### config.mk
export PLATFORM = ihp-sg13g2
export DESIGN_NAME = dmem_arbiter
export DESIGN_NICKNAME = d
export VERILOG_FILES = /design/src/rtl/dmem_arbiter.sv
export SDC_FILE = /design/constraint.sdc
export NUM_CORES = 1
export LEC_CHECK = 0
export ABC_CLOCK_PERIOD_IN_PS = 2200
export BUFFER_PORTS_ARGS = -buffer_cell sg13g2_buf_2
export CAP_MARGIN = 30
export CORE_ASPECT_RATIO = 1.5
export CORE_MARGIN = 35
export CORE_UTILIZATION = 35
export CTS_CLUSTER_SIZE = 8
export DETAILED_ROUTE_END_ITERATION = 8
export GPL_ROUTABILITY_DRIVEN = 0
export GPL_TIMING_DRIVEN = 1
export PLACE_DENSITY_LB_ADDON = 0.08
export SETUP_SLACK_MARGIN = 0.4
export SYNTH_ARGS = -nofsm -noshare
export SYNTH_HDL_FRONTEND = slang
export SYNTH_SLANG_ARGS = --single-unit
### constraint.sdc
create_clock -name clk -period 2.2 [get_ports clk]
set_clock_uncertainty 0.1 [all_clocks]
set_input_delay 0.11 -clock clk [delete_from_list [all_inputs] [get_ports clk]]
set_output_delay 0.11 -clock clk [all_outputs]
set_load 0.01 [all_outputs]
### src/rtl/dmem_arbiter.sv
// Round-robin arbiter that shares one data memory port between the core and an
// auxiliary (loader/debug) requester. One transaction is in flight at a time:
// IDLE -> ISSUE -> WAIT (MEM_LATENCY cycles) -> RESP, or IDLE -> RESP for a
// misaligned address, which never reaches the memory.
module dmem_arbiter #(
  parameter int unsigned MEM_LATENCY = 1,
  parameter int unsigned ADDR_W      = 32
) (
  input  logic              clk,
  input  logic              reset,
  // Core requester
  input  logic              c_req,
  input  logic              c_we,
  input  logic [ADDR_W-1:0] c_addr,
  input  logic [31:0]       c_wdata,
  output logic [31:0]       c_rdata,
  output logic              c_ready,
  output logic              c_err,
  // Auxiliary requester
  input  logic              a_req,
  input  logic              a_we,
  input  logic [ADDR_W-1:0] a_addr,
  input  logic [31:0]       a_wdata,
  output logic [31:0]       a_rdata,
  output logic              a_ready,
  output logic              a_err,
  // Memory port
  output logic              m_en,
  output logic              m_we,
  output logic [ADDR_W-1:0] m_addr,
  output logic [31:0]       m_wdata,
  input  logic [31:0]       m_rdata,
  // Status
  output logic              busy,
  output logic              grant_id
);

  typedef enum logic [1:0] {StIdle, StIssue, StWait, StResp} state_e;

  state_e            state_q, state_d;
  logic [2:0]        cnt_q, cnt_d;
  logic              last_q, last_d;    // 1 = aux was granted most recently
  logic              owner_q, owner_d;  // 1 = aux owns the current transaction
  logic              we_q, we_d;
  logic [ADDR_W-1:0] addr_q, addr_d;
  logic [31:0]       wdata_q, wdata_d;
  logic [31:0]       rdata_q, rdata_d;
  logic              err_q, err_d;
  logic              win;
  logic [ADDR_W-1:0] win_addr;

  // State and payload registers; reset drops any transaction in flight.
  always_ff @(posedge clk or negedge reset) begin
    if (!reset) begin
      state_q <= StIdle;
      cnt_q   <= 3'd0;
      last_q  <= 1'b1;  // core wins the first tie
      owner_q <= 1'b0;
      we_q    <= 1'b0;
      addr_q  <= '0;
      wdata_q <= 32'd0;
      rdata_q <= 32'd0;
      err_q   <= 1'b0;
    end else begin
      state_q <= state_d;
      cnt_q   <= cnt_d;
      last_q  <= last_d;
      owner_q <= owner_d;
      we_q    <= we_d;
      addr_q  <= addr_d;
      wdata_q <= wdata_d;
      rdata_q <= rdata_d;
      err_q   <= err_d;
    end
  end

  // Next-state logic: arbitration and payload latch in IDLE, latency count in WAIT.
  always_comb begin
    state_d  = state_q;
    cnt_d    = cnt_q;
    last_d   = last_q;
    owner_d  = owner_q;
    we_d     = we_q;
    addr_d   = addr_q;
    wdata_d  = wdata_q;
    rdata_d  = rdata_q;
    err_d    = err_q;
    win      = (c_req && a_req) ? ~last_q : a_req;
    win_addr = win ? a_addr : c_addr;
    unique case (state_q)
      StIdle: begin
        if (c_req || a_req) begin
          owner_d = win;
          last_d  = win;
          we_d    = win ? a_we : c_we;
          addr_d  = win_addr;
          wdata_d = win ? a_wdata : c_wdata;
          rdata_d = 32'd0;
          if (win_addr[1:0] != 2'b00) begin
            err_d   = 1'b1;
            state_d = StResp;
          end else begin
            err_d   = 1'b0;
            state_d = StIssue;
          end
        end
      end
      StIssue: begin
        cnt_d   = 3'(MEM_LATENCY - 1);
        state_d = StWait;
      end
      StWait: begin
        if (cnt_q == 3'd0) begin
          rdata_d = we_q ? 32'd0 : m_rdata;
          state_d = StResp;
        end else begin
          cnt_d = cnt_q - 3'd1;
        end
      end
      StResp: begin
        rdata_d = 32'd0;
        err_d   = 1'b0;
        state_d = StIdle;
      end
      default: state_d = StIdle;
    endcase
  end

  // Outputs decode from registered state only, so reset clears them at once.
  always_comb begin
    busy     = (state_q != StIdle);
    grant_id = busy & owner_q;
    m_en     = (state_q == StIssue);
    m_we     = m_en & we_q;
    m_addr   = m_en ? addr_q : '0;
    m_wdata  = m_en ? wdata_q : 32'd0;
    c_ready  = (state_q == StResp) & ~owner_q;
    a_ready  = (state_q == StResp) & owner_q;
    c_err    = c_ready & err_q;
    a_err    = a_ready & err_q;
    c_rdata  = c_ready ? rdata_q : 32'd0;
    a_rdata  = a_ready ? rdata_q : 32'd0;
  end

endmodule

[Word level (Yosys, flattened, before mapping)]
Index checks and enable logic that the tools add are counted.
Operators by class
  equality and inequality tests: 6
  muxes and demuxes: 21
  bitwise logic cells: 8
  $add $sub $neg: 1
  reduce and logical (&&, ||, !) cells: 14
Operator list (number)
  two-way mux 32 bit: 9
  case mux 32 bit (3 select lines): 1
  case mux 2 bit (4 select lines): 1
  AND reduction 2 bit: 4
  nonzero test 2 bit: 4
  AND 1 bit: 6
  two-way mux 2 bit: 3
  inequality test 2 bit, second input constant: 3
  case mux 3 bit (2 select lines): 1
  equality test 2 bit, second input constant: 2
  two-way mux 1 bit: 4
  logical NOT 3 bit: 1
  two-way mux 3 bit: 1
  AND reduction 3 bit: 1
  nonzero test 3 bit: 1
  subtractor 3 x 1 -> 3 bit, second input constant: 1
  equality test 2 x 1 -> 1 bit, second input constant: 1
  logical NOT 2 bit: 1
  NOT 1 bit: 2
  case mux 1 bit (2 select lines): 1
  logical AND 1 bit: 1
  logical OR 1 bit: 1
Word-level totals
  logic and storage cells: 59
  bits in registers: 105
  output and inout port bits: 136
  bits of input ports: 166

[Longest topological paths before layout]
Gate-level depths: netlist of the first run.
  word-level depth: 7
  gate-level depth with buffers: 7
  gate-level depth less buffers: 4

[Worst setup path after synthesis of the first run]
No wires, ideal clock.
  path kind: reg2reg
  from: register last_q
  to: register addr_q[29]
  slack: 1.144 ns
  arrival time: 0.834 ns
  library setup time: 0.122 ns
  stages on the path, launching flop included: 7
  required time: 1.978 ns
  path buffers: 3
  cells stage by stage: dfrbpq_1 -> o21ai_1 -> buf_8 -> buf_16 -> buf_16 -> mux2_1 -> mux2_1
On the way
  word-level cells in the longest chain between the ends: 3
Ends and longest elaborated chain
  start, declared: RTL line 42  | logic last_q, last_d;
  start signal, assigned: RTL line 67  | last_q <= last_d;
  NOT 1 bit: RTL line 88  | win = (c_req && a_req) ? ~last_q : a_req;
  two-way mux 1 bit: RTL line 88
  two-way mux 32 bit: RTL line 89  | win_addr = win ? a_addr : c_addr;
  end signal, assigned: RTL line 70  | addr_q <= addr_d;
  end, declared: RTL line 45  | logic [ADDR_W-1:0] addr_q, addr_d;
No other way between the ends.
A chain may end at the register's enable or synchronous reset.

[Final worst setup path of the first run]
  from: register state_q[0]
  to: output port a_rdata[12]
On the way
  word-level cells in the longest chain between the ends: 3
Ends and longest elaborated chain
  start, declared: RTL line 40  | state_e state_q, state_d;
  start signal, assigned: RTL line 55  | state_q <= StIdle;
  start signal, assigned: RTL line 65  | state_q <= state_d;
  equality test 2 bit: RTL line 138  | a_ready = (state_q == StResp) & owner_q;
  AND 1 bit: RTL line 138
  two-way mux 32 bit: RTL line 142  | a_rdata = a_ready ? rdata_q : 32'd0;
  end, declared: RTL line 24  | output logic [31:0] a_rdata,
No other way between the ends.

==> results of run 1 <==
worst register-to-register path: cells and delay by family, from the launching register on:
kind          cells  stage delay (ns)
buf+inv           3             0.57
flops             1             0.20
mux               1             0.09
simple gates      3             0.52
final timing paths:
kind,slack [ns],to,from,cells past startpoint
min,0.02,addr_q[31],c_addr[31],3
max in group asynchronous,0.98,addr_q[17],reset,5
max reg2reg,0.60,rdata_q[12],state_q[1],7
min in group asynchronous,0.35,cnt_q[1],reset,2
max,0.55,a_rdata[12],state_q[0],7
min reg2reg,0.20,cnt_q[2],cnt_q[2],2
metal layers:
metal | GRT usage | part of all wire | vias up
Metal5 | 0 | 0 | -
Metal4 | 0 | 0.0037 | 0
Metal3 | 0.116 | 0.47 | 30
Metal2 | 0.168 | 0.52 | 2336
Metal1 | - | - | 2820
cell type report:
| type | instances | area [sq um] |
|---|---|---|
| fill | 1641 | 14000 |
| timing repair buffer | 518 | 5600 |
| clock inverter | 7 | 38.1 |
| clock buffer | 17 | 749 |
| sequential | 105 | 5150 |
| inverter | 6 | 38.1 |
| multi-input combinational | 368 | 4870 |
logic make-up after synthesis:
group,Yosys count,synth area share
DFF,105,0.470
muxes,165,0.275
buffers and inverters,48,0.0851
AOI/OAI and AO/OA,11,0.00995
and+or+nand+nor,192,0.159
repair_timing:
action                                 4_1_cts  5_1_grt
setup endpoints to repair                   65       68
setup buffers                                0        8
pin swaps                                    0        2
endpoints found under the hold margin       86        0
hold buffers                               134        0
gates resized for setup                      4        3
cells in the final DEF (no fill, tap or decap), types with 2 or more instances in the layout:
cell type	n
mux2_2	8
a21oi_1	3
inv_1	12
nor3_1	2
buf_16	16
dlygate4sd3_1	134
buf_2	308
dfrbpq_1	104
a22oi_1	2
and2_1	163
nand2b_1	5
mux2_1	157
nor2b_2	2
nor2_1	4
o21ai_1	5
nand2_1	2
buf_8	4
nand3_1	2
or2_1	2
buf_1	70
nor2b_1	5
nor2_2	4
buf_4	3
registers in the layout, indices dropped and copies added, names as in the netlist:
signal / flops
addr_q: 32
cnt_q: 3
err_q: 1
last_q: 1
owner_q: 1
rdata_q: 32
state_q: 2
wdata_q: 32
we_q: 1
metrics by stage:
stage | worst slack, ns | utilization | power, uW | hold WS (ns)
global placement | 0.593 | 0.439 | 6580 | 0.199
floorplan | 1.14 | - | 6000 | 0.107
finish | 0.553 | 0.539 | 8450 | 0.0184
detailed placement | 0.517 | 0.439 | 6630 | 0.192
CTS | 0.400 | 0.537 | 8520 | 0.000191
global route | 0.422 | 0.539 | 8900 | 0.00599
power breakdown:
group,internal (uW),switching [uW]
Clock,1100,561
Sequential,3750,307
Combinational,1630,1100
==> metrics.md, run 1 <==
| Metric | Value |
|---|---|
| Via/cell ratio | 5.08 |
| Netlist cell types | 24 |
| Final wirelength | 33.4 mm |
| VDD IR-drop max | ~5.5 mV |
| Count leader, synth | and2_1 |
| RSZ-0062 raised after global routing | false |
| Share of the synthesized area in the top cell type | 0.470 |
| Gr ovfl total | 0 |
| Pin count of the biggest net entering global routing | 17 |
| I/O Pins | 302 |
| CTS buffer count | 17 |
| Share of layout cells above drive strength 1 | 0.341 |
| Later-pin clock latency in the skew report | roughly 0.30 ns |
| CP Launch Type | flip-flop |
| Maximum clock rate | 0.607 GHz |
| Leading area contributor after synthesis | dfrbpq_1 |
| Die area | roughly 60000 sq um |
| Worst slew pin tran | 0.251 ns |
| Max-slew violation count | 0 |
| DRC | 0 |
| Final period util | 0.749 |
| Die Height | about 290 microns |
| Clk root buf | buf_8 |
| Post-route cell area | 16400 sq um |
| Crit-path most repeated cell | buf_2 |
| NumNets Final | 1182 |
| Setup TNS | 0 ns |
| Synth cell count leaders | and2_1, mux2_1, dfrbpq_1, buf_8, buf_2 |
| CP required | between 1.5 and 2 ns |
| Layout area overhead | 50.4% |
| Hold Crit Class | in2reg |
| First-pass GRT wire length | 46.3 mm |
| Top cells by area, synth | dfrbpq_1, mux2_1, and2_1 |
| N_taps | 0 |
| CP cell instances | buf_2 > and3_2 > buf_1 > buf_1 > buf_2 > and2_1 > buf_2 |
| DP Area | roughly 13000 sq um |
| H-tree levels | 4 |
| Vias in the first global route | 5808 |
| CTS tree | built |
| Seq/Total Area, Yosys | 0.470 |
| Final period demand of the worst path | roughly 1.6 ns |
| Final setup viols | 0 |
| Std-Cell Rows | 56 |
| Pre-antenna DRT Iters | 4 |
| Max cap viols | 0 |
| Iter 0 DRT Violations | between 200 and 250 |
| Clock Tree Buf Depth | 2 |
| Metal3 Routed Length | 15.8 mm |
| Status | finished with violations |
| CP top delay family | buffers and inverters |
| Wl on Metal2 | 17.4 mm |
| Endpoint class of the critical path | output port |
| Top FF cell, synth | dfrbpq_1 |
| Input/output buffers | 301 |
| Initial antenna violation count | 0 |
| Ant. Diodes | 0 |
| Clock transition at the registers of the reported paths | 0.03 ns |
| Layout Cells excl Fill | about 1.0k |
| Crit-path max FO | 8 |
| Post-synthesis register bit count | about 110 |
| Syn_area_per_cell | 21.0 sq um |
| Initial Util | 0.359 |
| Failing checks | max-fanout violations |
| Clock sinks | 105 |
| Routed via count | 5186 |
| Syn nets | 687 |
| Placed cells | about 860 |
| Leakage power total | 1.04 uW |
| PwrDens | 514 nW/um^2 |
| Post-DP HPWL | 27.5 mm |
| Worst path slowest cell | dfrbpq_2 |
| Crit path DAT | 1.44 ns |
| Max stage delay on crit path | 0.22 ns |
| Final number of hold-violating endpoints | 0 |
| Syn. warnings | 1 |
| Post-route ant nets | 0 |
| CP Class | reg2out |
| Metal4 wire len | 122 microns |
| Worst slew margin | 0.900 |
| Total Routing Usage GR | 0.0698 |
| Mapped Cells | between 500 and 600 |
| Die X | 214 microns |
| Critical path buffer and inverter count | 5 |
| Max-fanout violation count | 1 |
| Post-Synthesis Cell Area | 10900 sq um |
| Core Footprint | around 30000 sq um |
| Drt wl/cell | 32.7 microns |
No activity file was read; power rests on OpenSTA's default activity.
==> run 2, diff against run 1 <==
ABC_AREA = 1   (was not set)
ABC_CLOCK_PERIOD_IN_PS = 1300   (was 2200)
clock period = 1.3 ns   (was 2.2 ns; I/O delays follow)
==> run 2 against run 1 <==
Against the previous run:
- the run still ends with max-fanout violations unresolved
- clock power rose by 76%
- combinational power rose to 2.7 times the previous value
- final area increased by 20%
- sequential power is 66% higher
- sequential cell count stayed put
- area after synthesis fell by 4.7%
- routed wire length increased by 18%
- worst hold slack better by 0.013 ns
- non-clock buffer count increased by 96
- synthesized cell count up 37%
- critical path depth shrank 1
- register-to-register slack lost 0.51 ns
- largest power group is now combinational logic
- highest routed layer unchanged
==> metrics.md, run 2 <==
| Metric | Value |
|---|---|
| Commonest non-fill, non-tap cell in the layout | buf_2 |
| Max-fanout violation count | 1 (unchanged) |
| Count leader, synth | nand2_1 |
| Std-Cell Rows | 55 (-1.8%) |
| Internal power | 12600 uW (+95%) |
| Syn nets | 878 (+28%) |
| Share of the synthesized area in the top cell type | 0.494 (+0.0232) |
| Clock transition at the registers of the reported paths | 0.03 ns (about the same) |
| Setup TNS | 0 ns (unchanged) |
| VDD IR-drop max | 14.2 mV (+160%) |
| Final wirelength | 39.3 mm (+18%) |
| Gr ovfl total | 0 (unchanged) |
| Compound-cell area share of the yosys netlist | 0.0426 (+0.0327) |
| First-pass GRT wire length | 55.1 mm (+19%) |
| Final period util | 0.975 |
| Later-pin clock latency in the skew report | 0.30 ns (about the same) |
| Top Registers | addr_q (32), rdata_q (32), wdata_q (32) |
| Final setup viols | 0 (unchanged) |
| Post-route cell area | 19700 sq um (+20%) |
| DRC | 0 (unchanged) |
| Routed via count | 6711 (+29%) |
| DP Area | 13200 sq um (-1.6%) |
| R2R Setup Slk | 0.09 ns (-0.51 ns) |
| Post-route ant nets | 0 (unchanged) |
| Simple-gate share of the synthesized area | 0.352 (+0.193) |
| Iter 0 DRT Violations | 339 (+65%) |
| PnR worst setup slack | 0.0321 ns (-0.521 ns) |
| Pre-antenna DRT Iters | 4 (unchanged) |
| Multiplexer area fraction after synthesis | 0 (-0.275) |
| Wl on Metal2 | 20.6 mm (+18%) |
| PwrDens | 865 nW/um^2 (+68%) |
| Crit-path max FO | 8 (unchanged) |
| Post-synthesis register bit count | 105 (unchanged) |
| H-tree levels | 4 (unchanged) |
| CTS buffer count | 17 (unchanged) |
| Core Footprint | 29200 sq um (-4.1%) |
| Fillers | 1336 (-19%) |
| Hold Crit Class | in2async |
| Share of layout cells above drive strength 1 | 0.456 (+0.115) |
| Sw Pwr | 4440 uW (+120%) |
| R2R Path End | addr_q[20] |
| Layout area overhead | 89.4% |
| CTS tree | built |
| Input/output buffers | 301 (unchanged) |
| Vias in the first global route | 6954 (+20%) |
| Clock Tree Buf Depth | 2 (unchanged) |
| Clk pwr share | 0.171 (-0.025) |
| Post-Synthesis Cell Area | 10400 sq um (-4.7%) |
| NumNets Final | 1466 (+24%) |
| Die area | 59300 sq um (-3.4%) |
| Max-slew violation count | 0 (unchanged) |
| Leading area contributor after synthesis | dfrbpq_1 |
| Mapped Cells | 712 (+37%) |
| Worst slew pin tran | 0.253 ns (+0.00112 ns) |
| Combinational power share | 0.434 (+0.110) |
| Final Util | 0.675 (+0.136) |
| Setup WS pre-CTS | -0.0282 ns (-0.545 ns) |
| Die Height | 281 microns (-1.8%) |
| Syn_area_per_cell | 14.6 sq um (-30%) |
| Crit path DAT | 1.10 ns (-0.34 ns) |
| Via/cell ratio | 5.12 (+0.70%) |
| Clock sinks | 105 (unchanged) |
| Xor/xnor share of the synthesized area | 0 (unchanged) |
| Maximum clock rate | 0.789 GHz |
| Status | finished with violations |
| Total Routing Usage GR | 0.0841 (+0.0143) |
| Top FF cell, synth | dfrbpq_1 |
| Max cap viols | 0 (unchanged) |
| Netlist cell types | 23 (-4.2%) |
| Final Power | 17100 uW (+100%) |
| Metal4 wire len | 1.33 mm (+990%) |
| RSZ-0062 raised after global routing | true |
| CP Launch Type | flip-flop |
| CP Class | reg2out |
| Leakage power total | 0.834 uW (-19%) |
| Initial Util | 0.356 (-0.00231) |
| Endpoint class of the critical path | output port |
| I/O Pins | 302 (unchanged) |
| Syn. warnings | 1 (unchanged) |
| Ant. Diodes | 0 (unchanged) |
| Seq/Total Area, Yosys | 0.494 (+0.0232) |
| Synth cell count leaders | nand2_1, dfrbpq_1, nor2_1, nor2b_1, nand3_1 |
| N_taps | 0 (unchanged) |
| Worst slew margin | 0.899 (about the same) |
| Pin count of the biggest net entering global routing | 17 (unchanged) |
| Drt wl/cell | 29.9 microns (-8.4%) |
| Largest family of logic cells by synthesized area | simple AND/OR/NAND/NOR gates |
| Top cells by area, synth | dfrbpq_1, nand2_1, nor2b_1 |
| Metal3 Routed Length | 17.4 mm (+9.9%) |
| Initial antenna violation count | 0 (unchanged) |
| Final number of hold-violating endpoints | 0 (unchanged) |
| CP required | 1.13 ns (-0.86 ns) |
| Post-DP HPWL | 29.5 mm (+7.5%) |
| Switching part of the total | 0.260 (+0.0264) |
| Final period demand of the worst path | 1.27 ns |
| Most frequent cells in the layout | buf_2, nand2_1, dlygate4sd3_1 |
| Clk root buf | buf_8 |
| RR Startpoint | state_q[0] |
| Reg power frac | 0.395 (-0.085) |
| Failing checks | max-fanout violations |
| Reg2Reg Depth | 10 (+3) |
| Die X | 211 microns (-1.6%) |
## run 2: cell types whose count changed after synthesis, moves of 41 or more
cell,change
inv_1,+41
and2_1,-162
nor2b_1,+59
nand3_1,+61
nor2_1,+68
nand2_1,+252
mux2_1,-157
## run 2: stage by stage
stage | cells | hold WS, ns
global placement | 1067 | 0.134
detailed placement | 1067 | 0.136
finish | 1312 | 0.0309
global route | 1312 | 0.0254
floorplan | 712 | 0.0613
CTS | 1300 | 0.0111
## run 2: power by group through the flow
stage	registers, uW	logic [uW]	clock network (uW)
final	6750	7410	2920
after global routing	6850	7940	3090
after global placement	6780	4150	0
after CTS	6740	6150	2980
after detailed placement	6770	4190	0
after floorplan	6630	3060	0
## run 2: routing by layer
layer   vias to the layer above  track usage  part of all wire
Metal1                     3492            -                 -
Metal2                     3087        0.207              0.52
Metal3                      132        0.135              0.44
Metal4                        0      0.00143             0.034
Metal5                        -            0                 0
## run 2: worst max-delay path by stage
stage	start	to	slack, ns	cells past startpoint
after global routing	state_q[0]	a_rdata[13]	-0.03	6
after CTS	state_q[0]	m_addr[22]	0.06	7
final	state_q[0]	a_rdata[17]	0.03	6
after global placement	state_q[0]	addr_q[10]	0.03	7
after detailed placement	c_req	addr_q[19]	-0.03	6
after floorplan	state_q[0]	wdata_q[10]	0.34	8
## run 2: final cells by class
type                       count  area (sq um)  share of cell area
timing repair buffer         614          8770               0.444
clock buffer                  24           800              0.0405
inverter                      48           296              0.0150
clock inverter                 7          38.1             0.00193
sequential                   105          5150               0.261
multi-input combinational    514          4690               0.238
## run 2: logic make-up (layout without fill, tap and decap cells)
| kind of cell | Yosys count | count (layout) |
|---|---|---|
| simple gates | 467 | 467 |
| flops | 105 | 105 |
| buf+inv | 93 | 693 |
| compound gates | 47 | 47 |
## run 2: critical path, stage by stage, from the launching register on
cell      delay (ns)
dfrbpq_2        0.21
nand2_2         0.09
nor2_2          0.13
inv_4           0.11
buf_8           0.11
nor2_1          0.06
buf_2           0.10
## run 2: timing repair
| action | 4_1_cts | 5_1_grt |
|---|---|---|
| setup buffers | 40 | 12 |
| pin swaps | 38 | 8 |
| endpoints found under the setup margin | 236 | 251 |
| gates resized for setup | 263 | 128 |
| hold buffers | 162 | 0 |
| hold endpoints to repair | 101 | 0 |
==> run 3, diff against run 2 <==
REMOVE_ABC_BUFFERS = 1   (was not set)
==> run 3 against run 2 <==
Against the previous run:
- the run ends with max-fanout violations, negative setup slack unresolved
- register-to-register slack worse by 0.16 ns
- routed wire length up 6.4%
- utilization up 5.1 points
- count of clock-buffer cells in the layout down 7
- non-clock buffer count up 58
- critical endpoint is now rdata_q[16]
==> metrics.md, run 3 (same netlist as run 2, synthesis figures left out) <==
| Metric | Value |
|---|---|
| Total Routing Usage GR | 0.0878 (+0.00374) |
| CTS tree | built |
| Core Footprint | 29200 sq um (unchanged) |
| Clock Tree Buf Depth | 2 (unchanged) |
| RSZ-0062 raised after global routing | true |
| First-pass GRT wire length | 57.9 mm (+5.0%) |
| CP Class | reg2reg |
| Max-slew violation count | 0 (unchanged) |
| Die X | 211 microns (unchanged) |
| Max cap viols | 0 (unchanged) |
| Final period util | 1.05 (+0.0772) |
| I/O Pins | 302 (unchanged) |
| Clock sinks | 105 (unchanged) |
| PnR worst setup slack | -0.0682 ns (-0.100 ns) |
| Most frequent cells in the layout | buf_2, nand2_1, dlygate4sd3_1 |
| N_taps | 0 (unchanged) |
| Pin count of the biggest net entering global routing | 17 (unchanged) |
| Endpoint class of the critical path | flip-flop |
| Status | finished with violations |
| Final wirelength | 41.8 mm (+6.4%) |
| CTS buffer count | 17 (unchanged) |
| Initial Util | 0.356 (unchanged) |
| Post-DP HPWL | 29.2 mm (-1.2%) |
| Die Height | 281 microns (unchanged) |
| Gr ovfl total | 0 (unchanged) |
| Placed cells | 1078 (+1.0%) |
| PwrDens | 891 nW/um^2 (+2.9%) |
| Crit path DAT | 1.43 ns (+0.33 ns) |
| Crit-path max FO | 7 (-1) |
| Worst slew margin | 0.904 (+0.00449) |
| Routed via count | 7100 (+5.8%) |
| Share of layout cells above drive strength 1 | 0.499 (+0.0431) |
| Post-route cell area | 21200 sq um (+7.6%) |
| Iter 0 DRT Violations | 369 (+8.8%) |
| Fin Hold WS | 0.0167 ns (-0.0141 ns) |
| Later-pin clock latency in the skew report | 0.30 ns (about the same) |
| Top Registers | addr_q (32), rdata_q (32), wdata_q (32) |
| NumNets Final | 1524 (+4.0%) |
| Clk root buf | buf_8 |
| Leakage power total | 0.792 uW (-5.1%) |
| Fillers | 1173 (-12%) |
| Layout Cells excl Fill | 1363 (+3.9%) |
| Vias in the first global route | 7433 (+6.9%) |
| Max-fanout violation count | 1 (unchanged) |
| Drt wl/cell | 30.7 microns (+2.5%) |
| Initial antenna violation count | 0 (unchanged) |
| Final Power | 18900 uW (+11%) |
| Via/cell ratio | 5.21 (+1.8%) |
| Hold Crit Class | in2reg |
| CP Launch Type | flip-flop |
| Worst slew pin tran | 0.241 ns (-0.0113 ns) |
| Std-Cell Rows | 55 (unchanged) |
| Clock transition at the registers of the reported paths | 0.03 ns (about the same) |
| CP required | 1.36 ns (+0.23 ns) |
| Pre-antenna DRT Iters | 5 (+1) |
| Commonest non-fill, non-tap cell in the layout | buf_2 |
| Ant. Diodes | 0 (unchanged) |
| Maximum clock rate | 0.731 GHz (-7.3%) |
| Post-route ant nets | 0 (unchanged) |
| Final setup viols | 22 (+22) |
| Input/output buffers | 301 (unchanged) |
| Final number of hold-violating endpoints | 0 (unchanged) |
| Final period demand of the worst path | 1.37 ns (+0.100 ns) |
| Layout area overhead | 104% |
| DP Area | 13300 sq um (+0.88%) |
| H-tree levels | 4 (unchanged) |
| Die area | 59300 sq um (unchanged) |
| Failing checks | max-fanout violations, negative setup slack |
| VDD IR-drop max | 13.7 mV (-3.2%) |
| DRC | 0 (unchanged) |
| Setup WS pre-CTS | 0.0141 ns (+0.0423 ns) |
==> run 3: cell types whose count changed in the layout (fill, tap and decap cells not counted), moves of 2 or more <==
cell,delta
nor2_2,+31
buf_16,+19
inv_2,+2
nor2_1,-31
buf_8,+14
inv_4,-2
nand2_2,+14
nand2_1,-14
nor2b_2,+8
nor2b_1,-8
buf_1,+21
buf_4,-4
==> run 3: metal layers <==
layer	global-route usage	routed length [microns]	part of all wire
Metal4	0.00172	1150	0.028
Metal3	0.152	19500	0.47
Metal5	0	0	0
Metal2	0.203	21100	0.50
==> run 3: power by group <==
part | switching [uW] | total (uW) | internal (uW)
sequential | 524 | 6830 | 6310
combinational | 3460 | 9240 | 5780
clock | 981 | 2840 | 1860
total | 4960 | 18900 | 13900
==> run 3: cell type report <==
class                           count  area [sq um]  share of cell area
Inverter                           48           301              0.0142
Timing Repair Buffer              672         10100               0.477
Sequential cell                   105          5150               0.242
Clock buffer                       17           749              0.0353
Clock inverter                      7          38.1             0.00179
Multi-Input combinational cell    514          4880               0.230
==> run 3: worst max-delay path, stage by stage (launching register included) <==
cell	delay (ns)
dfrbpq_2	0.21
inv_4	0.04
nor2_2	0.09
inv_4	0.08
buf_8	0.09
buf_8	0.07
buf_16	0.07
nand3_1	0.05
buf_8	0.12
buf_8	0.08
buf_8	0.06
buf_8	0.07
nand2_2	0.06
o21ai_1	0.05
==> run 3: repair_timing <==
item / in CTS / in global routing
pin swaps: 80 / 16
resized for setup: 329 / 169
hold buffers: 163 / 0
endpoints found under the hold margin: 99 / 0
endpoints found under the setup margin: 239 / 241
setup buffers: 65 / 33
==> run 3: path summary, 6_finish.rpt <==
| path | cells after the start | end | slack [ns] | startpoint |
|---|---|---|---|---|
| worst max-delay path | 13 | rdata_q[16] | -0.07 | state_q[0] |
| worst min-delay path | 4 | state_q[0] | 0.02 | c_req |
| worst max register to register | 13 | rdata_q[16] | -0.07 | state_q[0] |
| worst min register to register | 2 | rdata_q[26] | 0.19 | rdata_q[26] |
| max in group asynchronous | 4 | addr_q[5] | 0.51 | reset |
| min in group asynchronous | 2 | rdata_q[16] | 0.11 | reset |
==> run 3: stage by stage <==
step,setup TNS [ns],util
floorplan,-147.96,-
global placement,0,0.454
detailed placement,0,0.454
CTS,0,0.671
global route,-8.17,0.726
finish,-0.425,0.726
